==> src/rtl/h2c_line_unpacker_if.sv <==
// Stream bundle between the XDMA H2C channel and the line pipeline.
// The slave modport is the unpacker side (it sinks H2C, sources lines); master is the opposite end.
interface h2c_line_unpacker_if;
  logic [63:0] s_axis_h2c_tdata;
  logic [7:0]  s_axis_h2c_tkeep;
  logic        s_axis_h2c_tlast;
  logic        s_axis_h2c_tvalid;
  logic        s_axis_h2c_tready;
  logic [63:0] m_axis_line_tdata;
  logic [7:0]  m_axis_line_tkeep;
  logic        m_axis_line_tlast;
  logic        m_axis_line_tuser;
  logic [15:0] m_axis_line_id;
  logic        m_axis_line_tvalid;
  logic        m_axis_line_tready;

  modport slave (
    input  s_axis_h2c_tdata, s_axis_h2c_tkeep, s_axis_h2c_tlast, s_axis_h2c_tvalid,
    output s_axis_h2c_tready,
    output m_axis_line_tdata, m_axis_line_tkeep, m_axis_line_tlast, m_axis_line_tuser,
    output m_axis_line_id, m_axis_line_tvalid,
    input  m_axis_line_tready
  );

  modport master (
    output s_axis_h2c_tdata, s_axis_h2c_tkeep, s_axis_h2c_tlast, s_axis_h2c_tvalid,
    input  s_axis_h2c_tready,
    input  m_axis_line_tdata, m_axis_line_tkeep, m_axis_line_tlast, m_axis_line_tuser,
    input  m_axis_line_id, m_axis_line_tvalid,
    output m_axis_line_tready
  );
endinterface

==> src/rtl/h2c_line_unpacker.sv <==
// Parses the one-beat line header of each H2C packet and forwards payload through a 2-entry skid buffer.
// Optional build macro H2C_TKEEP_CHECK_EN adds tkeep shape checking on payload beats.
module h2c_line_unpacker #(
  parameter int          C_DATA_WIDTH = 64,
  parameter int          MAX_BEATS    = 4096,
  parameter logic [15:0] HDR_MAGIC    = 16'hA55A
) (
  input  logic               user_clk,
  input  logic               user_rst,
  h2c_line_unpacker_if.slave bus,
  output logic [31:0]        line_count,
  output logic [15:0]        err_count,
  output logic               err_pulse
);

  typedef enum logic [1:0] {ST_HDR, ST_PAYLOAD, ST_DROP} state_t;

  typedef struct packed {
    logic [C_DATA_WIDTH-1:0] data;
    logic [7:0]              keep;
    logic                    last;
    logic                    user;
    logic [15:0]             id;
  } beat_t;

  state_t      state_q, state_d;
  logic [15:0] line_id_q, line_id_d;
  logic [12:0] len_m1_q, len_m1_d;
  logic [12:0] beat_cnt_q, beat_cnt_d;
  beat_t       out_q, out_d, skid_q, skid_d, fwd_beat;
  logic        out_valid_q, out_valid_d, skid_valid_q, skid_valid_d;
  logic [31:0] line_count_q, line_count_d;
  logic [15:0] err_count_q, err_count_d;
  logic        err_pulse_q, err_pulse_d;

  logic        s_ready, fwd_valid, err_event, line_done, at_last, pop, line_keep_err;
  logic [15:0] hdr_magic, hdr_id, hdr_len;
  logic        hdr_len_ok;

  assign hdr_magic  = bus.s_axis_h2c_tdata[15:0];
  assign hdr_id     = bus.s_axis_h2c_tdata[31:16];
  assign hdr_len    = bus.s_axis_h2c_tdata[47:32];
  assign hdr_len_ok = (hdr_len != 16'd0) && (int'(hdr_len) <= MAX_BEATS);
  assign at_last    = (beat_cnt_q == len_m1_q);
  assign pop        = out_valid_q && bus.m_axis_line_tready;

`ifdef H2C_TKEEP_CHECK_EN
  logic       keep_err_q, keep_err_d, keep_beat_bad;
  logic [7:0] keep_plus1;

  assign keep_plus1 = bus.s_axis_h2c_tkeep + 8'd1;

  // A line-ending beat needs keep of the form 0..01..1; every other beat must be full.
  always_comb begin
    keep_beat_bad = (bus.s_axis_h2c_tkeep != 8'hFF);
    if (bus.s_axis_h2c_tlast || at_last) begin
      keep_beat_bad = (bus.s_axis_h2c_tkeep == 8'd0) ||
                      ((bus.s_axis_h2c_tkeep & keep_plus1) != 8'd0);
    end
  end

  assign line_keep_err = keep_err_q || keep_beat_bad;

  always_comb begin
    keep_err_d = keep_err_q;
    if (state_q == ST_HDR) begin
      keep_err_d = 1'b0;
    end else if (fwd_valid) begin
      keep_err_d = line_keep_err;
    end
  end

  always_ff @(posedge user_clk) begin
    if (user_rst) keep_err_q <= 1'b0;
    else          keep_err_q <= keep_err_d;
  end
`else
  assign line_keep_err = 1'b0;
`endif

  always_comb begin
    state_d    = state_q;
    line_id_d  = line_id_q;
    len_m1_d   = len_m1_q;
    beat_cnt_d = beat_cnt_q;
    s_ready    = 1'b0;
    fwd_valid  = 1'b0;
    fwd_beat   = '0;
    err_event  = 1'b0;
    line_done  = 1'b0;
    unique case (state_q)
      ST_HDR: begin
        s_ready = 1'b1;
        if (bus.s_axis_h2c_tvalid) begin
          line_id_d  = hdr_id;
          len_m1_d   = 13'(hdr_len - 16'd1);
          beat_cnt_d = '0;
          if (bus.s_axis_h2c_tlast) begin
            err_event = 1'b1;
          end else if (hdr_magic == HDR_MAGIC && hdr_len_ok) begin
            state_d = ST_PAYLOAD;
          end else begin
            err_event = 1'b1;
            state_d   = ST_DROP;
          end
        end
      end
      ST_PAYLOAD: begin
        s_ready       = !skid_valid_q;
        fwd_beat.data = bus.s_axis_h2c_tdata;
        fwd_beat.keep = bus.s_axis_h2c_tkeep;
        fwd_beat.id   = line_id_q;
        fwd_beat.last = bus.s_axis_h2c_tlast || at_last;
        // Short or long lines are cut at the first of tlast / expected length and flagged.
        fwd_beat.user = fwd_beat.last &&
                        (!(bus.s_axis_h2c_tlast && at_last) || line_keep_err);
        if (s_ready && bus.s_axis_h2c_tvalid) begin
          fwd_valid  = 1'b1;
          beat_cnt_d = beat_cnt_q + 13'd1;
          if (fwd_beat.last) begin
            if (fwd_beat.user) err_event = 1'b1;
            else               line_done = 1'b1;
            state_d = bus.s_axis_h2c_tlast ? ST_HDR : ST_DROP;
          end
        end
      end
      ST_DROP: begin
        s_ready = 1'b1;
        if (bus.s_axis_h2c_tvalid && bus.s_axis_h2c_tlast) state_d = ST_HDR;
      end
      default: state_d = ST_HDR;
    endcase

    line_count_d = line_count_q + {31'd0, line_done};
    err_count_d  = err_count_q;
    if (err_event && err_count_q != 16'hFFFF) err_count_d = err_count_q + 16'd1;
    err_pulse_d  = err_event;
  end

  // Skid buffer: the skid entry only fills when the output register is stalled.
  always_comb begin
    out_d        = out_q;
    out_valid_d  = out_valid_q;
    skid_d       = skid_q;
    skid_valid_d = skid_valid_q;
    if (fwd_valid) begin
      if (!out_valid_q || pop) begin
        out_d       = fwd_beat;
        out_valid_d = 1'b1;
      end else begin
        skid_d       = fwd_beat;
        skid_valid_d = 1'b1;
      end
    end else if (pop) begin
      if (skid_valid_q) begin
        out_d        = skid_q;
        skid_valid_d = 1'b0;
      end else begin
        out_valid_d = 1'b0;
      end
    end
  end

  always_ff @(posedge user_clk) begin
    if (user_rst) begin
      state_q      <= ST_HDR;
      line_id_q    <= '0;
      len_m1_q     <= '0;
      beat_cnt_q   <= '0;
      out_q        <= '0;
      out_valid_q  <= 1'b0;
      skid_q       <= '0;
      skid_valid_q <= 1'b0;
      line_count_q <= '0;
      err_count_q  <= '0;
      err_pulse_q  <= 1'b0;
    end else begin
      state_q      <= state_d;
      line_id_q    <= line_id_d;
      len_m1_q     <= len_m1_d;
      beat_cnt_q   <= beat_cnt_d;
      out_q        <= out_d;
      out_valid_q  <= out_valid_d;
      skid_q       <= skid_d;
      skid_valid_q <= skid_valid_d;
      line_count_q <= line_count_d;
      err_count_q  <= err_count_d;
      err_pulse_q  <= err_pulse_d;
    end
  end

  assign bus.s_axis_h2c_tready  = s_ready && !user_rst;
  assign bus.m_axis_line_tdata  = out_q.data;
  assign bus.m_axis_line_tkeep  = out_q.keep;
  assign bus.m_axis_line_tlast  = out_q.last;
  assign bus.m_axis_line_tuser  = out_q.user;
  assign bus.m_axis_line_id     = out_q.id;
  assign bus.m_axis_line_tvalid = out_valid_q;
  assign line_count             = line_count_q;
  assign err_count              = err_count_q;
  assign err_pulse              = err_pulse_q;

endmodule
==> src/flat_wrapper.sv <==
// flat-port wrapper written by rule: the top's interface ports become plain ports
module h2c_line_unpacker_flat 
#(
  parameter int          C_DATA_WIDTH = 64,
  parameter int          MAX_BEATS    = 4096,
  parameter logic [15:0] HDR_MAGIC    = 16'hA55A
)
  (user_clk, user_rst, line_count, err_count, err_pulse, bus_s_axis_h2c_tdata, bus_s_axis_h2c_tkeep, bus_s_axis_h2c_tlast, bus_s_axis_h2c_tvalid, bus_s_axis_h2c_tready, bus_m_axis_line_tdata, bus_m_axis_line_tkeep, bus_m_axis_line_tlast, bus_m_axis_line_tuser, bus_m_axis_line_id, bus_m_axis_line_tvalid, bus_m_axis_line_tready);
  h2c_line_unpacker_if bus_i ();
  input  logic user_clk;
  input  logic user_rst;
  output logic [31:0] line_count;
  output logic [15:0] err_count;
  output logic err_pulse;
  input wire logic [$bits(bus_i.s_axis_h2c_tdata)-1:0] bus_s_axis_h2c_tdata;
  input wire logic [$bits(bus_i.s_axis_h2c_tkeep)-1:0] bus_s_axis_h2c_tkeep;
  input wire logic [$bits(bus_i.s_axis_h2c_tlast)-1:0] bus_s_axis_h2c_tlast;
  input wire logic [$bits(bus_i.s_axis_h2c_tvalid)-1:0] bus_s_axis_h2c_tvalid;
  output wire logic [$bits(bus_i.s_axis_h2c_tready)-1:0] bus_s_axis_h2c_tready;
  output wire logic [$bits(bus_i.m_axis_line_tdata)-1:0] bus_m_axis_line_tdata;
  output wire logic [$bits(bus_i.m_axis_line_tkeep)-1:0] bus_m_axis_line_tkeep;
  output wire logic [$bits(bus_i.m_axis_line_tlast)-1:0] bus_m_axis_line_tlast;
  output wire logic [$bits(bus_i.m_axis_line_tuser)-1:0] bus_m_axis_line_tuser;
  output wire logic [$bits(bus_i.m_axis_line_id)-1:0] bus_m_axis_line_id;
  output wire logic [$bits(bus_i.m_axis_line_tvalid)-1:0] bus_m_axis_line_tvalid;
  input wire logic [$bits(bus_i.m_axis_line_tready)-1:0] bus_m_axis_line_tready;
  assign bus_i.s_axis_h2c_tdata = bus_s_axis_h2c_tdata;
  assign bus_i.s_axis_h2c_tkeep = bus_s_axis_h2c_tkeep;
  assign bus_i.s_axis_h2c_tlast = bus_s_axis_h2c_tlast;
  assign bus_i.s_axis_h2c_tvalid = bus_s_axis_h2c_tvalid;
  assign bus_s_axis_h2c_tready = bus_i.s_axis_h2c_tready;
  assign bus_m_axis_line_tdata = bus_i.m_axis_line_tdata;
  assign bus_m_axis_line_tkeep = bus_i.m_axis_line_tkeep;
  assign bus_m_axis_line_tlast = bus_i.m_axis_line_tlast;
  assign bus_m_axis_line_tuser = bus_i.m_axis_line_tuser;
  assign bus_m_axis_line_id = bus_i.m_axis_line_id;
  assign bus_m_axis_line_tvalid = bus_i.m_axis_line_tvalid;
  assign bus_i.m_axis_line_tready = bus_m_axis_line_tready;
  h2c_line_unpacker #(.C_DATA_WIDTH(C_DATA_WIDTH), .MAX_BEATS(MAX_BEATS), .HDR_MAGIC(HDR_MAGIC)) u_core (.user_clk(user_clk), .user_rst(user_rst), .bus(bus_i), .line_count(line_count), .err_count(err_count), .err_pulse(err_pulse));
endmodule
==> config.mk <==
export PLATFORM = asap7
export DESIGN_NAME = h2c_line_unpacker_flat
export DESIGN_NICKNAME = d
export VERILOG_FILES = /design/src/rtl/h2c_line_unpacker_if.sv /design/src/rtl/h2c_line_unpacker.sv /design/src/flat_wrapper.sv
export SDC_FILE = /design/constraint.sdc
export NUM_CORES = 1
export LEC_CHECK = 0
export BUFFER_PORTS_ARGS = -buffer_cell BUFx2_ASAP7_75t_R
export CORE_UTILIZATION = 25
export CORNER = TC
export DETAILED_ROUTE_END_ITERATION = 7
export GPL_TIMING_DRIVEN = 1
export PLACE_DENSITY = 0.5
export SYNTH_ARGS = -nofsm -noshare
export SYNTH_HDL_FRONTEND = slang
export SYNTH_SLANG_ARGS = --single-unit
export TNS_END_PERCENT = 20
==> constraint.sdc <==
# times in ps, capacitances in fF
create_clock -name user_clk -period 1300 [get_ports user_clk]
set_clock_uncertainty 20 [all_clocks]
set_input_delay 130 -clock user_clk [delete_from_list [all_inputs] [get_ports user_clk]]
set_output_delay 130 -clock user_clk [all_outputs]
set_load 3 [all_outputs]
==> asap7_excerpts/config.mk <==
# From asap7/config.mk (excerpt)
# A value set with ?= is a default, which the design's own settings replace.
export DONT_USE_CELLS          = *x1p*_ASAP7* *xp*_ASAP7*
export DONT_USE_CELLS          += SDF* ICG*
export PLACE_DENSITY ?= 0.60
export MIN_ROUTING_LAYER       ?= M2
export MIN_CLK_ROUTING_LAYER   ?= M4
export MAX_ROUTING_LAYER       ?= M7
==> asap7_excerpts/tech.lef <==
# From asap7/lef/asap7_tech_1x_201209.lef (excerpt)
LAYER M1
  TYPE ROUTING ;
  DIRECTION VERTICAL ;
  PITCH 0.036 ;
  WIDTH 0.018 ;
END M1
LAYER M2
  TYPE ROUTING ;
  DIRECTION HORIZONTAL ;
  WIDTH 0.018 ;
  PITCH 0.045 0.036 ;
END M2
LAYER M3
  TYPE ROUTING ;
  DIRECTION VERTICAL ;
  PITCH 0.036 ;
  WIDTH 0.018 ;
END M3
LAYER M4
  TYPE ROUTING ;
  DIRECTION HORIZONTAL ;
  PITCH 0.048 ;
  WIDTH 0.024 ;
END M4
LAYER M5
  TYPE ROUTING ;
  DIRECTION VERTICAL ;
  PITCH 0.048 ;
  WIDTH 0.024 ;
END M5
LAYER M6
  TYPE ROUTING ;
  DIRECTION HORIZONTAL ;
  PITCH 0.064 ;
  WIDTH 0.032 ;
END M6
LAYER M7
  TYPE ROUTING ;
  DIRECTION VERTICAL ;
  PITCH 0.064 ;
  WIDTH 0.032 ;
  TYPE ROUTING ;
  DIRECTION VERTICAL ;
END M7
# From asap7/lef/asap7sc7p5t_28_R_1x_220121a.lef (excerpt)
SITE asap7sc7p5t
  CLASS CORE ;
  SIZE 0.054 BY 0.270 ;
END asap7sc7p5t
==> asap7_excerpts/setRC.tcl <==
# From asap7/setRC.tcl (excerpt)
# Resistance in kohm and capacitance in fF, per um of wire. Final timing uses extracted values instead.
set_layer_rc -layer M2 -resistance 4.62311E-02 -capacitance 1.84542E-01
set_layer_rc -layer M3 -resistance 3.63251E-02 -capacitance 1.53955E-01
set_layer_rc -layer M4 -resistance 2.03083E-02 -capacitance 1.89434E-01
set_layer_rc -layer M5 -resistance 1.93005E-02 -capacitance 1.71593E-01
set_layer_rc -layer M6 -resistance 1.18619E-02 -capacitance 1.76146E-01
set_layer_rc -layer M7 -resistance 1.25311E-02 -capacitance 1.47030E-01
set_wire_rc -signal -resistance 3.23151E-02 -capacitance 1.73323E-01
set_wire_rc -clock -resistance 5.13971E-02 -capacitance 1.44549E-01
==> asap7_excerpts/cells.lib <==
/* Excerpt of the cell library that the flow read, with its values unchanged. Cells: for some kinds
   of gate, the type with the most total area after synthesis of the first run. Some cells of the
   worst setup path after layout of the first run are included. Some of that path's arcs have their
   delay table, in full. Further tables are examples, with their first few index points only. Units
   and nominal conditions, the same in each file, are given once. Other cells, attributes and tables
   are omitted. */
/* asap7/lib/NLDM/asap7sc7p5t_AO_RVT_TT_nldm_211120.lib.gz */
library (asap7sc7p5t_AO_RVT_TT_nldm_211120) {
  delay_model : table_lookup;
  capacitive_load_unit (1,ff);
  leakage_power_unit : "1pW";
  time_unit : "1ps";
  voltage_unit : "1V";
  input_threshold_pct_fall : 50;
  input_threshold_pct_rise : 50;
  nom_temperature : 25;
  nom_voltage : 0.7;
  output_threshold_pct_fall : 50;
  output_threshold_pct_rise : 50;
  slew_lower_threshold_pct_fall : 10;
  slew_lower_threshold_pct_rise : 10;
  slew_upper_threshold_pct_fall : 90;
  slew_upper_threshold_pct_rise : 90;
  operating_conditions (PVT_0P7V_25C) {
    process : 1;
    temperature : 25;
    voltage : 0.7;
  }
  cell (AOI211x1_ASAP7_75t_R) {
    area : 0.17496;
    leakage_power () {
      value : 89.8689;
    }
    pin (Y) {
      direction : output;
      function : "(!A1 * !B * !C) + (!A2 * !B * !C)";
    }
    pin (A1) {
      direction : input;
      capacitance : 0.821352;
    }
    pin (A2) {
      direction : input;
      capacitance : 0.905058;
    }
    pin (B) {
      direction : input;
      capacitance : 0.880672;
    }
    pin (C) {
      direction : input;
      capacitance : 0.96419;
    }
  }
}
/* asap7/lib/NLDM/asap7sc7p5t_OA_RVT_TT_nldm_211120.lib.gz */
library (asap7sc7p5t_OA_RVT_TT_nldm_211120) {
  cell (OA211x2_ASAP7_75t_R) {
    area : 0.11664;
    leakage_power () {
      value : 158.446;
    }
    pin (Y) {
      direction : output;
      function : "(A1 * B * C) + (A2 * B * C)";
    }
    pin (A1) {
      direction : input;
      capacitance : 0.488092;
    }
    pin (A2) {
      direction : input;
      capacitance : 0.516908;
    }
    pin (B) {
      direction : input;
      capacitance : 0.393812;
    }
    pin (C) {
      direction : input;
      capacitance : 0.404454;
    }
  }
}
/* asap7/lib/NLDM/asap7sc7p5t_SEQ_RVT_TT_nldm_220123.lib */
library (asap7sc7p5t_SEQ_RVT_TT_nldm_220123) {
  lu_table_template (delay_template_7x7) {
    variable_1 : input_net_transition;
    variable_2 : total_output_net_capacitance;
  }
  power_lut_template (passive_power_template_7x1) {
    variable_1 : input_transition_time;
  }
  cell (DFFHQNx1_ASAP7_75t_R) {
    area : 0.2916;
    leakage_power () {
      value : 229.737;
    }
    pin (QN) {
      direction : output;
      function : "IQN";
      timing () {
        related_pin : "CLK";
        timing_sense : non_unate;
        timing_type : rising_edge;
        cell_fall (delay_template_7x7) {
          index_1 ("5, 10, 20, 40, 80, 160, 320");
          index_2 ("0.72, 1.44, 2.88, 5.76, 11.52, 23.04, 46.08");
          values ( \
            "45.3965, 50.6291, 58.9449, 71.3712, 92.0028, 130.155, 205.035", \
            "47.1353, 52.3665, 60.6831, 73.1098, 93.7363, 131.906, 206.78", \
            "50.4067, 55.6394, 63.9543, 76.3841, 97.0178, 135.181, 210.049", \
            "56.0443, 61.2689, 69.5821, 82.014, 102.663, 140.816, 215.688", \
            "63.7522, 69.0054, 77.3232, 89.7627, 110.403, 148.556, 223.446", \
            "74.2208, 79.4393, 87.7537, 100.194, 120.85, 159.017, 233.905", \
            "88.24, 93.4425, 101.744, 114.199, 134.848, 173.039, 247.907" \
          );
        }
      }
    }
    pin (CLK) {
      direction : input;
      capacitance : 0.474736;
      internal_power () {
        when : "(!D * !QN)";
        fall_power (passive_power_template_7x1) {
          index_1 ("5, 10");
          values ( \
            "0.573837, 0.570405" \
          );
        }
      }
    }
    pin (D) {
      direction : input;
      capacitance : 0.558822;
    }
    ff (IQN,IQNN) {
      clocked_on : "CLK";
      next_state : "!D";
    }
  }
}
/* asap7/lib/NLDM/asap7sc7p5t_SIMPLE_RVT_TT_nldm_211120.lib.gz */
library (asap7sc7p5t_SIMPLE_RVT_TT_nldm_211120) {
  lu_table_template (delay_template_7x7_x1) {
    variable_1 : input_net_transition;
    variable_2 : total_output_net_capacitance;
  }
  cell (AND4x1_ASAP7_75t_R) {
    area : 0.10206;
    pin (Y) {
      direction : output;
      function : "(A * B * C * D)";
      timing () {
        related_pin : "C";
        timing_sense : positive_unate;
        timing_type : combinational;
        cell_rise (delay_template_7x7_x1) {
          index_1 ("5, 10, 20, 40, 80, 160, 320");
          index_2 ("0.72, 1.44, 2.88, 5.76, 11.52, 23.04, 46.08");
          values ( \
            "29.1227, 33.2844, 40.2622, 52.5366, 75.6765, 121.208, 212.035", \
            "30.149, 34.2981, 41.2794, 53.57, 76.6978, 122.235, 213.059", \
            "31.9729, 36.1195, 43.0939, 55.3747, 78.5189, 124.06, 214.892", \
            "35.315, 39.5005, 46.5106, 58.8373, 81.9957, 127.555, 218.387", \
            "40.4174, 44.717, 51.9098, 64.4859, 87.8195, 133.384, 224.23", \
            "48.2409, 52.7504, 60.1525, 72.8485, 96.2897, 142.225, 233.187", \
            "58.9637, 63.9087, 71.7475, 84.7409, 108.339, 154.215, 245.122" \
          );
        }
      }
    }
    pin (A) {
      direction : input;
      capacitance : 0.59462;
    }
    pin (B) {
      direction : input;
      capacitance : 0.552521;
    }
    pin (C) {
      direction : input;
      capacitance : 0.549304;
    }
    pin (D) {
      direction : input;
      capacitance : 0.567779;
    }
  }
  cell (NAND2x1_ASAP7_75t_R) {
    area : 0.08748;
    leakage_power () {
      value : 91.2355;
    }
    pin (Y) {
      direction : output;
      function : "(!A) + (!B)";
    }
    pin (A) {
      direction : input;
      capacitance : 0.990183;
    }
    pin (B) {
      direction : input;
      capacitance : 0.990331;
    }
  }
}
Word-level counts from Yosys, hierarchy flattened
Cells that the tools add are included.
- reduce and logical (&&, ||, !) cells: 28
- bitwise logic cells: 1
- muxes and demuxes: 37
- equality and inequality tests: 13
- add/subtract/negate cells: 4
- magnitude comparators: 1
- operators by type and width (kind ; number):
    90-bit 2-to-1 mux ; 5
    32-bit by 1-bit adder with 32-bit output ; 1
    13-bit 2-to-1 mux ; 2
    13-bit case mux with 2 select lines ; 1
    1-bit 2-to-1 mux ; 19
    16-bit by 1-bit adder with 16-bit output (second input constant) ; 1
    16-bit equality test (second input constant) ; 1
    16-bit by 13-bit <= comparator with 1-bit output (second input constant) ; 1
    16-bit inequality test (second input constant) ; 1
    16-bit nonzero test ; 1
    2-bit 2-to-1 mux ; 7
    13-bit by 1-bit adder with 13-bit output (second input constant) ; 1
    13-bit equality test ; 1
    13-bit by 1-bit subtractor with 13-bit output (second input constant) ; 1
    2-bit inequality test (second input constant) ; 5
    1-bit logical AND ; 9
    3-bit AND reduction ; 3
    2-bit by 1-bit inequality test with 1-bit output (second input constant) ; 3
    2-bit case mux with 3 select lines ; 1
    2-bit AND reduction ; 3
    2-bit nonzero test ; 3
    5-bit AND reduction ; 1
    1-bit logical NOT ; 4
    1-bit case mux with 2 select lines ; 2
    other kinds (6) ; 7
- flip-flop bits (word level): 275
- word-level logic and storage cells: 103
- output and inout port bits: 141

Longest topological paths before layout
Gate-level depths: netlist of the first run.
- depth after elaboration: 9
- depth in mapped cells: 10
- depth with buffers taken out: 7

Worst setup path after synthesis of the first run
No wires, ideal clock.
- path type: input -> register
- start point: input bus_s_axis_h2c_tdata[32]
- end point: register u_core.err_count_q[12] (netlist: u_core.err_count[12])
- path buffers: 3
- stages on the path: 10
- arrival: 449.7 ps
- setup slack: 810.1 ps
- path through: BUFx2 -> OR4x1 -> OR4x1 -> OA21x2 -> OR5x1 -> AO22x2 -> BUFx6f -> BUFx12f -> NAND2x1 -> AND3x2
- cells in the longest elaborated chain, start to end: 8
- elaborated cells between the ends (all ways): 9
- those cells by class: order compare: 1; mux: 4; reduce/logical: 4
- ends and longest elaborated chain (item ; RTL line ; source):
    start: declaration ; flat_wrapper.sv:15 ; input wire logic [$bits(bus_i.s_axis_h2c_tdata)-1:0] bus_s_axis_h2c_tdata;
    16-bit by 13-bit <= comparator with 1-bit output or 16-bit nonzero test (tied branches) ; h2c_line_unpacker.sv:43 ; assign hdr_len_ok = (hdr_len != 16'd0) && (int'(hdr_len) <= MAX_BEATS);
    1-bit logical AND * ; h2c_line_unpacker.sv:43 ;
    1-bit logical AND * ; h2c_line_unpacker.sv:100 ; end else if (hdr_magic == HDR_MAGIC && hdr_len_ok) begin
    1-bit 2-to-1 mux * ; h2c_line_unpacker.sv:100 ;
    1-bit 2-to-1 mux * ; h2c_line_unpacker.sv:98 ; if (bus.s_axis_h2c_tlast) begin
    1-bit 2-to-1 mux * ; h2c_line_unpacker.sv:94 ; if (bus.s_axis_h2c_tvalid) begin
    1-bit case mux with 2 select lines * ; h2c_line_unpacker.sv:91 ; unique case (state_q)
    1-bit logical AND * ; h2c_line_unpacker.sv:136 ; if (err_event && err_count_q != 16'hFFFF) err_count_d = err_count_q + 16'd1;
    end signal: assignment ; h2c_line_unpacker.sv:187 ; err_count_q <= err_count_d;
    end: declaration ; h2c_line_unpacker.sv:33 ; logic [15:0] err_count_q, err_count_d;
Mark *: on every way between the ends. The rest lies on a longest branch, timed or not.
A chain may end at the register's enable or synchronous reset.

Worst setup path in the final report of the first run
- start point: register u_core.state_q[0]
- end point: register u_core.out_q, in the netlist u_core.bus.m_axis_line_tdata[47]
- cells in the longest elaborated chain, start to end: 4
- elaborated cells between the ends (all ways): 9
- those cells by class: eq/ne: 2; mux: 4; reduce/logical: 3
- ends and longest elaborated chain (item ; RTL line ; source):
    start: declaration ; h2c_line_unpacker.sv:26 ; state_t state_q, state_d;
    start signal: assignment ; h2c_line_unpacker.sv:178 ; state_q <= state_d;
    2-bit by 1-bit equality test with 1-bit output * ; h2c_line_unpacker.sv:91 ;
    1-bit 2-to-1 mux or 90-bit 2-to-1 mux (tied branches) ; h2c_line_unpacker.sv:91 ;
    2-bit inequality test (no line) (tied with other cells) ; - ;
    3-bit AND reduction (no line) or 90-bit 2-to-1 mux (tied branches) ; - ;
    end signal: assignment ; h2c_line_unpacker.sv:182 ; out_q <= out_d;
    end: declaration ; h2c_line_unpacker.sv:30 ; beat_t out_q, out_d, skid_q, skid_d, fwd_beat;
Mark *: on every way between the ends. The rest lies on a longest branch, timed or not. The select of a mux whose other input is x is not followed.

The excerpt's cells in the synthesized netlist of the first run
- instances and area (library cell ; number ; area of all instances (um^2)):
    DFFHQNx1 ; 275 ; 80.190
    OA211x2 ; 203 ; 23.678
    AOI211x1 ; 94 ; 16.446
    NAND2x1 ; 173 ; 15.134
    AND4x1 ; 7 ; 0.714
    other types (29) ; 625 ; 52.736
    total ; 1377 ; 188.898

Slew, load and delay along the final worst setup path of the first run
Extracted parasitics: loads include the wires, and delays are computed at the effective capacitance, not at the whole load.
- path type: register -> register
- clock arrival at the launching flip-flop: 88.5 ps
- arc by arc (library cell ; pins ; edges ; wire delay to the input (ps) ; slew at the input (ps) ; load capacitance (fF) ; cell delay (ps) ; arrival at the output (ps)):
    DFFHQNx1 ; CLK to QN ; rise to fall ; 0.0 ; 17.8 ; 3.37 ; 65.2 ; 153.7
    INVx1 ; A to Y ; fall to rise ; 0.2 ; 38.8 ; 14.86 ; 72.0 ; 225.9
    AND4x1 ; C to Y ; rise to rise ; 0.3 ; 142.9 ; 13.20 ; 99.8 ; 326.1
    BUFx3 ; A to Y ; rise to rise ; 2.9 ; 128.8 ; 67.57 ; 105.0 ; 433.9
    BUFx3 ; A to Y ; rise to rise ; 23.9 ; 238.4 ; 65.81 ; 111.0 ; 568.8
    NAND2x1 ; B to Y ; rise to fall ; 43.8 ; 257.5 ; 0.47 ; 17.5 ; 630.1
    OA211x2 ; C to Y ; fall to fall ; 0.0 ; 35.7 ; 0.95 ; 46.7 ; 676.9
    AOI211x1 ; B to Y ; fall to rise ; 0.1 ; 19.2 ; 0.77 ; 16.8 ; 693.8
- arrival: 693.9 ps
- data required time: 1343.8 ps
- setup slack: 649.9 ps

==> impl_metrics.toml, run 1 <==
[status]
status = "finished, final reports clean"

[clocking]
cts_num_sinks = 275
hold_buffers = 0
postCtsSetupBuffers = 0
cts_max_level = 1
cts_buffers = 19
insertion_delay_ps = 89
cts_tree = "built"
clkTransAtPathRegs_ps = 18
cts_buffer_depth = 3
cts-root-buf = "BUFx8"
post_cts_resized = 0

[worst_setup_path]
critical_path_required_ps = 1344
path_cells = "INVx1 -> AND4x1 -> BUFx3 -> BUFx3 -> NAND2x1 -> OA211x2 -> AOI211x1"
critPathMaxFanout = 75
critPathSlowestCell = "BUFx3"
cp-start-kind = "flip-flop"
end_kind = "flip-flop"
critical_path_arrival_ps = 694
crit_type = "flip-flop to flip-flop"
critPathMaxStageDelay_ps = 111
critPathMostFrequentCell = "BUFx3"

[yosys]
syn_nets = 1454
ys_ff_latch = 275
syn_area_sq_um = 189
synth_top_cell_by_area = "DFFHQNx1"
synth_cell_types = 34
synth_top_area_frac = 0.425
synth.area.top_cells = "DFFHQNx1 42%, OA211x2 13%, AOI211x1 8.7%, NAND2x1 8.0%, INVx1 4.0%"
syn_inst = 1377
syn_area_per_cell_sq_um = 0.137
ys_seq_area_frac = 0.425
synth_warnings = 1

[global_routing]
first_global_vias = 12300
grt_pass1_wl_um = 7040
grt_max_degree = 162
grt.overflow.total = 0
track_usage = 0.0635

[routing]
wl_m3_um = 2200
vias = 13300
ant_nets = 0
finalWirelength_um = 4750
dr_wl_m4_um = 273
drt-pass1-iter-count = 3
route.layer.m2.wl_um = 2050
vias_per_cell = 7.42
drt_iter0_markers = 282
drc_errors = 0
wl_per_cell_um = 2.66

[place]
hpwl_um = 3080
gp_congestion = 0.540
placedCellCount = 1752
io_buffers = 217

[power]
swShare = 0.229
ir_worst_vdd_v = 0.00124
seqPwrFrac = 0.500
pwr-share-clk = 0.444
cellPowerDensity_mw_per_mm2 = 2390
p_switching_mw = 0.118
total_power_mw = 0.513
cellLeakagePower_nw = 208
internal_power_mw = 0.395
comb_power_share = 0.056

[floorplan]
io_pins = 218
die_x_um = 29.5
coreArea_sq_um = 748
num_rows = 101
die-area_sq_um = 870
start_util = 0.253
die_y_um = 29.5

[timing]
finalSetupViolCount = 0
slew_headroom = 0.179
tightest_slew_ps = 263
hold_violations = 0
max_freq_mhz = 1540
rsz0062_at_grt = "no"
finalHoldWorstSlack_ps = 36.8
setup_tns_ps = 0
fin_crit_sh = 0.500
finalCriticalPeriod_ps = 650
slew_viol_final = 0

[cells_and_area]
final_common_cell = "DFFHQNx1"
layout.nets = 1599
syn2layout_area_growth_pct = 13.7
fin_util = 0.287
final_cell_mix = "275 x DFFHQNx1, 217 x BUFx2, 203 x OA211x2, 173 x NAND2x1, 171 x INVx1"
drive_above_1_share = 0.399
antennaDiodeCount = 0
finalNonFillerCells = 1787

[run]
drv_cap = 0

[worst_hold_path]
hold_path.class = "flip-flop to flip-flop"
[synthesized netlist by cell type]
cell	number
AND3x2	3
BUFx6f	1
AND2x2	32
XOR2x2	21
OR3x1	63
NAND2x2	1
OR5x1	10
BUFx2	102
BUFx3	1
XNOR2x2	36
OAI22x1	3
NAND3x1	1
BUFx12f	1
AND5x1	3
INVx1	172
AO22x2	1
OR4x1	25
XNOR2x1	2
AO32x1	1
NOR2x1	17
DFFHQNx1	275
OA21x2	15
NAND2x1	173
AOI22x1	1
AND3x1	22
AO21x1	25
AOI21x1	11
NOR3x1	1
OR2x2	35
OA31x2	1
AOI211x1	94
OAI21x1	18
OA211x2	203
AND4x1	7
[cell families after synthesis]
group / share of synthesized area
xor+xnor: 0.0502
simple gates: 0.188
buf+inv: 0.0818
compound gates: 0.256
flops: 0.425
[registers in the layout, indices dropped and copies added, names as in the netlist]
register,count
u_core.skid_q,90
u_core.beat_cnt_q,13
u_core.err_pulse,1
u_core.len_m1_q,13
u_core.bus.m_axis_line_tdata,64
u_core.bus.m_axis_line_id,16
u_core.bus.m_axis_line_tvalid,1
u_core.err_count,16
u_core.line_count,32
u_core.bus.m_axis_line_tuser,1
u_core.bus.m_axis_line_tlast,1
u_core.state_q,2
u_core.bus.m_axis_line_tkeep,8
u_core.skid_valid_q,1
u_core.line_id_q,16
[worst max-delay path, delay by kind of cell, from the launching register on]
kind / cells / cell delay (ps)
buffers and inverters: 3 / 288
AND/OR/NAND/NOR: 2 / 117
flip-flops: 1 / 65
AO/OA/AOI/OAI: 2 / 64
[stage by stage]
stage	cell area [sq um]	setup WS, ps
2_1_floorplan	189	810
3_3_place_gp	205	677
3_5_place_dp	205	673
4_1_cts	214	664
5_1_grt	215	617
6_report	215	650
[worst paths after layout]
check,from,to,slack (ps),cells after the start
max,u_core.state_q[0],u_core.bus.m_axis_line_tdata[47],650,7
min,u_core.err_count[15],u_core.err_count[15],37,1
max reg2reg,u_core.state_q[0],u_core.bus.m_axis_line_tdata[47],650,7
min reg2reg,u_core.err_count[15],u_core.err_count[15],37,1
[power by group through the flow]
stage	sequential (mW)	combinational (mW)	clock (mW)
5_1_grt	0.256	0.0305	0.240
3_5_place_dp	0.265	0.0291	0
2_1_floorplan	0.264	0.0199	0
3_3_place_gp	0.265	0.0290	0
4_1_cts	0.257	0.0292	0.233
6_report	0.256	0.0287	0.228
[area by class of cell]
cell class,instances,area [sq um]
sequential,275,80.2
tap,253,7.38
multi-input combinational,825,93.3
clock buffer,28,7.80
fill,3305,533
inverter,172,7.57
clock inverter,5,0.714
timing repair buffer,229,17.8
[metal layers]
metal  global-route usage  share of wire
M4                 0.0129          0.058
M5                 0.0184          0.046
M3                  0.125           0.46
M6                      0              0
M7                      0              0
M2                  0.154           0.43
Power figures use the tool's default switching activity.
==> inputs of run 2 (changes only) <==
--- a/config.mk
+++ b/config.mk
@@ -10,7 +10,7 @@
 export CORNER = TC
 export DETAILED_ROUTE_END_ITERATION = 7
 export GPL_TIMING_DRIVEN = 1
-export PLACE_DENSITY = 0.5
+export PLACE_DENSITY = 0.52
 export SYNTH_ARGS = -nofsm -noshare
 export SYNTH_HDL_FRONTEND = slang
 export SYNTH_SLANG_ARGS = --single-unit
==> constraint.sdc (replaced) <==
# times in ps, capacitances in fF
create_clock -name user_clk -period 587 [get_ports user_clk]
set_clock_uncertainty 20 [all_clocks]
set_input_delay 58.7 -clock user_clk [delete_from_list [all_inputs] [get_ports user_clk]]
set_output_delay 58.7 -clock user_clk [all_outputs]
set_load 3 [all_outputs]
==> impl_metrics.toml, run 2 (synthesis gave the netlist of run 1 again) <==
[timing]
finalHoldWorstSlack_ps = 3.30
slew_viol_final = 0
hold_violations = 0
slew_headroom = 0.0773
setup_tns_ps = 0
fin_crit_sh = 0.815
setup_slack_ps = 109
rsz0062_at_grt = "no"
tightest_slew_ps = 295
max_freq_mhz = 2090
finalSetupViolCount = 0
finalCriticalPeriod_ps = 478

[cells_and_area]
design_area_sq_um = 223
final_common_cell = "BUFx2"
final_cell_mix = "341 x BUFx2, 275 x DFFHQNx1, 203 x OA211x2, 173 x NAND2x1, 171 x INVx1"
fill_cells = 3287
fin_util = 0.298
finalNonFillerCells = 1915
drive_above_1_share = 0.445
syn2layout_area_growth_pct = 17.9
largest_register = "u_core.skid_q"
antennaDiodeCount = 0
largest_reg_flops = 90
multiInputGateArea_sq_um = 93.3
layout.nets = 1727
regArea_sq_um = 80.2

[power]
seqPwrFrac = 0.519
ir_worst_vdd_v = 0.00396
pwr-share-clk = 0.409
p_switching_mw = 0.261
total_power_mw = 1.09
cellLeakagePower_nw = 213
comb_power_share = 0.071
internal_power_mw = 0.830
cellPowerDensity_mw_per_mm2 = 4900
swShare = 0.240

[place]
gp_congestion = 0.522
placed_area_sq_um = 206
hpwl_um = 3160
dp_slack_ps = 117
placedCellCount = 1760
io_buffers = 217

[clocking]
cts_tree = "built"
clkTransAtPathRegs_ps = 17
cts_max_level = 1
cts_buffers = 18
insertion_delay_ps = 90
cts_buffer_depth = 3
cts-root-buf = "BUFx8"
cts_num_sinks = 275

[floorplan]
die-area_sq_um = 870
num_rows = 101
io_pins = 218
die_y_um = 29.5
start_util = 0.253
coreArea_sq_um = 748
die_x_um = 29.5

[routing]
drt-pass1-iter-count = 4
ant_nets = 0
topRoutingLayerUsed = "M5"
dr_wl_m4_um = 284
route.layer.m2.wl_um = 2040
vias_per_cell = 7.15
vias = 13700
drc_errors = 0
wl_m3_um = 2220
finalWirelength_um = 4750
wl_per_cell_um = 2.48
drt_iter0_markers = 239

[worst_hold_path]
holdPathEnd = "u_core.bus.m_axis_line_tdata[38]"
holdPathStages = 3
hp-start = "user_rst"
hold_path.class = "primary input to flip-flop"

[run]
drv_cap = 0

[worst_setup_path]
critical_path_arrival_ps = 527
end_kind = "flip-flop"
cp-start-kind = "flip-flop"
critical_path_required_ps = 635
worstReg2RegEnd = "u_core.bus.m_axis_line_tdata[52]"
crit_type = "flip-flop to flip-flop"
critPathMaxFanout = 70
reg2reg_depth = 7
reg2reg_from = "u_core.state_q[1]"
r2r_setup_slack_ps = 109

[global_routing]
grt.overflow.total = 0
track_usage = 0.0638
grt_max_degree = 158
first_global_vias = 12800
grt_pass1_wl_um = 7110

[status]
status = "finished, final reports clean"
[run 2: worst max-delay path: stages, from the launching register on]
cell	delay [ps]
DFFHQNx1	72
NAND2x1	72
OR3x1	45
BUFx6f	36
AOI21x1	22
BUFx3	59
OA211x2	79
AOI211x1	17
[run 2: final cells by class]
class,instances,share of cell area
clock buffers,25,0.0285
multi-input cells,825,0.419
well taps,253,0.0331
repair buffers,358,0.121
inverters,172,0.0340
clock inverters,7,0.00497
flip-flops and latches,275,0.360
[run 2: worst max path at each step]
stage,depth (start not counted),slack (ps),startpoint,endpoint
2_1_floorplan,9,163,u_core.err_count[3],u_core.err_count[12]
3_3_place_gp,8,123,bus_s_axis_h2c_tvalid,u_core.bus.m_axis_line_tdata[60]
3_5_place_dp,8,117,bus_s_axis_h2c_tvalid,u_core.bus.m_axis_line_tdata[42]
4_1_cts,7,114,u_core.state_q[1],u_core.bus.m_axis_line_tdata[52]
5_1_grt,7,84,u_core.state_q[1],u_core.bus.m_axis_line_tdata[48]
6_report,7,109,u_core.state_q[1],u_core.bus.m_axis_line_tdata[52]
[run 2: per-layer routing]
| layer | up-vias | track usage |
|---|---|---|
| M6 | 0 | 0 |
| M4 | 158 | 0.0126 |
| M2 | 7665 | 0.156 |
| M5 | 0 | 0.0176 |
| M7 | - | 0 |
| M1 | 5277 | - |
| M3 | 601 | 0.125 |
[run 2: power groups by stage]
stage / logic [mW] / registers [mW] / clock network (mW)
2_1_floorplan: 0.0440 / 0.585 / 0
3_5_place_dp: 0.0645 / 0.586 / 0
4_1_cts: 0.0774 / 0.568 / 0.455
5_1_grt: 0.0822 / 0.566 / 0.472
6_report: 0.0777 / 0.567 / 0.447
3_3_place_gp: 0.0642 / 0.586 / 0
[run 2: timing repair]
action / in CTS / in global routing
endpoints found under the hold margin: 155 / 11
setup buffers: 0 / 0
gates resized for setup: 0 / 0
hold buffers: 112 / 11
==> inputs of run 3 (changes only) <==
--- a/config.mk
+++ b/config.mk
@@ -10,7 +10,7 @@
 export CORNER = TC
 export DETAILED_ROUTE_END_ITERATION = 7
 export GPL_TIMING_DRIVEN = 1
-export PLACE_DENSITY = 0.52
+export PLACE_DENSITY = 0.5
 export SYNTH_ARGS = -nofsm -noshare
 export SYNTH_HDL_FRONTEND = slang
 export SYNTH_SLANG_ARGS = --single-unit
==> constraint.sdc (replaced) <==
# times in ps, capacitances in fF
create_clock -name user_clk -period 460 [get_ports user_clk]
set_clock_uncertainty 20 [all_clocks]
set_input_delay 46 -clock user_clk [delete_from_list [all_inputs] [get_ports user_clk]]
set_output_delay 46 -clock user_clk [all_outputs]
set_load 3 [all_outputs]
==> impl_metrics.toml, run 3 (synthesis gave the netlist of run 1 again) <==
[status]
status = "finished, final reports clean"

[cells_and_area]
fin_util = 0.306
layout.nets = 1795
largest_reg_flops = 90
design_area_sq_um = 229
fill_cells = 3419
final_common_cell = "BUFx2"
largest_register = "u_core.skid_q"
final_cell_mix = "397 x BUFx2, 275 x DFFHQNx1, 203 x OA211x2, 173 x NAND2x1, 171 x INVx1"
syn2layout_area_growth_pct = 21.2
antennaDiodeCount = 0
drive_above_1_share = 0.467

[timing]
setup_tns_ps = 0
fin_crit_sh = 0.925
finalCriticalPeriod_ps = 426
tightest_slew_ps = 240
rsz0062_at_grt = "no"
slew_viol_final = 0
max_freq_mhz = 2350
slew_headroom = 0.249
finalHoldWorstSlack_ps = 3.58
hold_violations = 0
finalSetupViolCount = 0

[power]
ir_worst_vdd_v = 0.00315
seqPwrFrac = 0.495
cellPowerDensity_mw_per_mm2 = 6390
p_switching_mw = 0.333
comb_power_share = 0.073
pwr-share-clk = 0.432
total_power_mw = 1.46
cellLeakagePower_nw = 223
internal_power_mw = 1.13
swShare = 0.228

[routing]
ant_nets = 0
vias = 14000
route.layer.m2.wl_um = 2140
wl_per_cell_um = 2.50
wl_m3_um = 2330
finalWirelength_um = 4960
drt-pass1-iter-count = 4
vias_per_cell = 7.08
drc_errors = 0
dr_wl_m4_um = 300
drt_iter0_markers = 253

[run]
drv_cap = 0

[place]
hpwl_um = 3280
io_buffers = 217
placed_area_sq_um = 208
gp_congestion = 0.557

[floorplan]
die_y_um = 29.5
coreArea_sq_um = 748
start_util = 0.253
die_x_um = 29.5
num_rows = 101
die-area_sq_um = 870
io_pins = 218

[clocking]
insertion_delay_ps = 91
cts-root-buf = "BUFx8"
cts_tree = "built"
cts_buffers = 18
postCtsSetupBuffers = 0
cts_buffer_depth = 3
hold_buffers = 175
clkTransAtPathRegs_ps = 16
cts_num_sinks = 275
cts_max_level = 1
post_cts_resized = 0

[worst_setup_path]
cp-start-kind = "flip-flop"
critPathMaxFanout = 19
critical_path_arrival_ps = 490
crit_type = "flip-flop to flip-flop"
critical_path_required_ps = 524
end_kind = "flip-flop"

[global_routing]
first_global_vias = 13300
grt_pass1_wl_um = 7440
track_usage = 0.0669
grt.overflow.total = 0
grt_max_degree = 153

[worst_hold_path]
hold_path.class = "primary input to flip-flop"
## run 3: cell types whose count changed in the layout (fill, tap and decap cells not counted), sizes merged
cell	delta
BUF	+71
CKINVDC	-2
INV	-1
## run 3: critical path, cell delays in order, from the launching register on
cell and delay, ps:
DFFHQNx1 63, OR5x1 68, OR5x1 57, OR5x1 59
AND2x2 28, AO22x2 56, AO21x1 32, OA211x2 35
## run 3: power groups by stage
stage / Clock, mW / Combinational (mW) / Sequential (mW)
after detailed placement: 0 / 0.0839 / 0.748
final: 0.632 / 0.106 / 0.724
after floorplan: 0 / 0.0561 / 0.747
after global routing: 0.664 / 0.112 / 0.722
after global placement: 0 / 0.0839 / 0.748
after CTS: 0.641 / 0.107 / 0.724
## run 3: layout make-up
type	instances	area, sq um	area share
repair buffers	426	32.4	0.141
clock buffers	28	7.71	0.0337
clock inverters	4	0.394	0.00172
well taps	253	7.38	0.0322
inverters	172	7.57	0.0331
flip-flops and latches	275	80.2	0.350
multi-input cells	825	93.3	0.408
## run 3: path summary, 6_finish.rpt
kind	start	to	slack, ps	cells after the start
setup / recovery	u_core.err_count[3]	u_core.err_count[4]	34	7
hold / removal	bus_s_axis_h2c_tdata[38]	u_core.len_m1_q[7]	4	5
setup reg to reg	u_core.err_count[3]	u_core.err_count[4]	34	7
hold reg to reg	u_core.err_count[15]	u_core.err_count[15]	37	1
## run 3: routing by layer
| metal | GRT usage | part of all wire | vias up |
|---|---|---|---|
| M7 | 0 | 0 | - |
| M2 | 0.164 | 0.43 | 7823 |
| M5 | 0.0161 | 0.038 | 0 |
| M4 | 0.0124 | 0.061 | 169 |
| M3 | 0.133 | 0.47 | 624 |
| M6 | 0 | 0 | 0 |
| M1 | - | - | 5415 |
## run 3: through the flow
stage	setup slack, ps	cells
2_1_floorplan	35.6	1377
3_3_place_gp	38.6	1773
3_5_place_dp	36.7	1773
4_1_cts	34.8	1980
5_1_grt	21.7	1983
6_report	34.3	1983
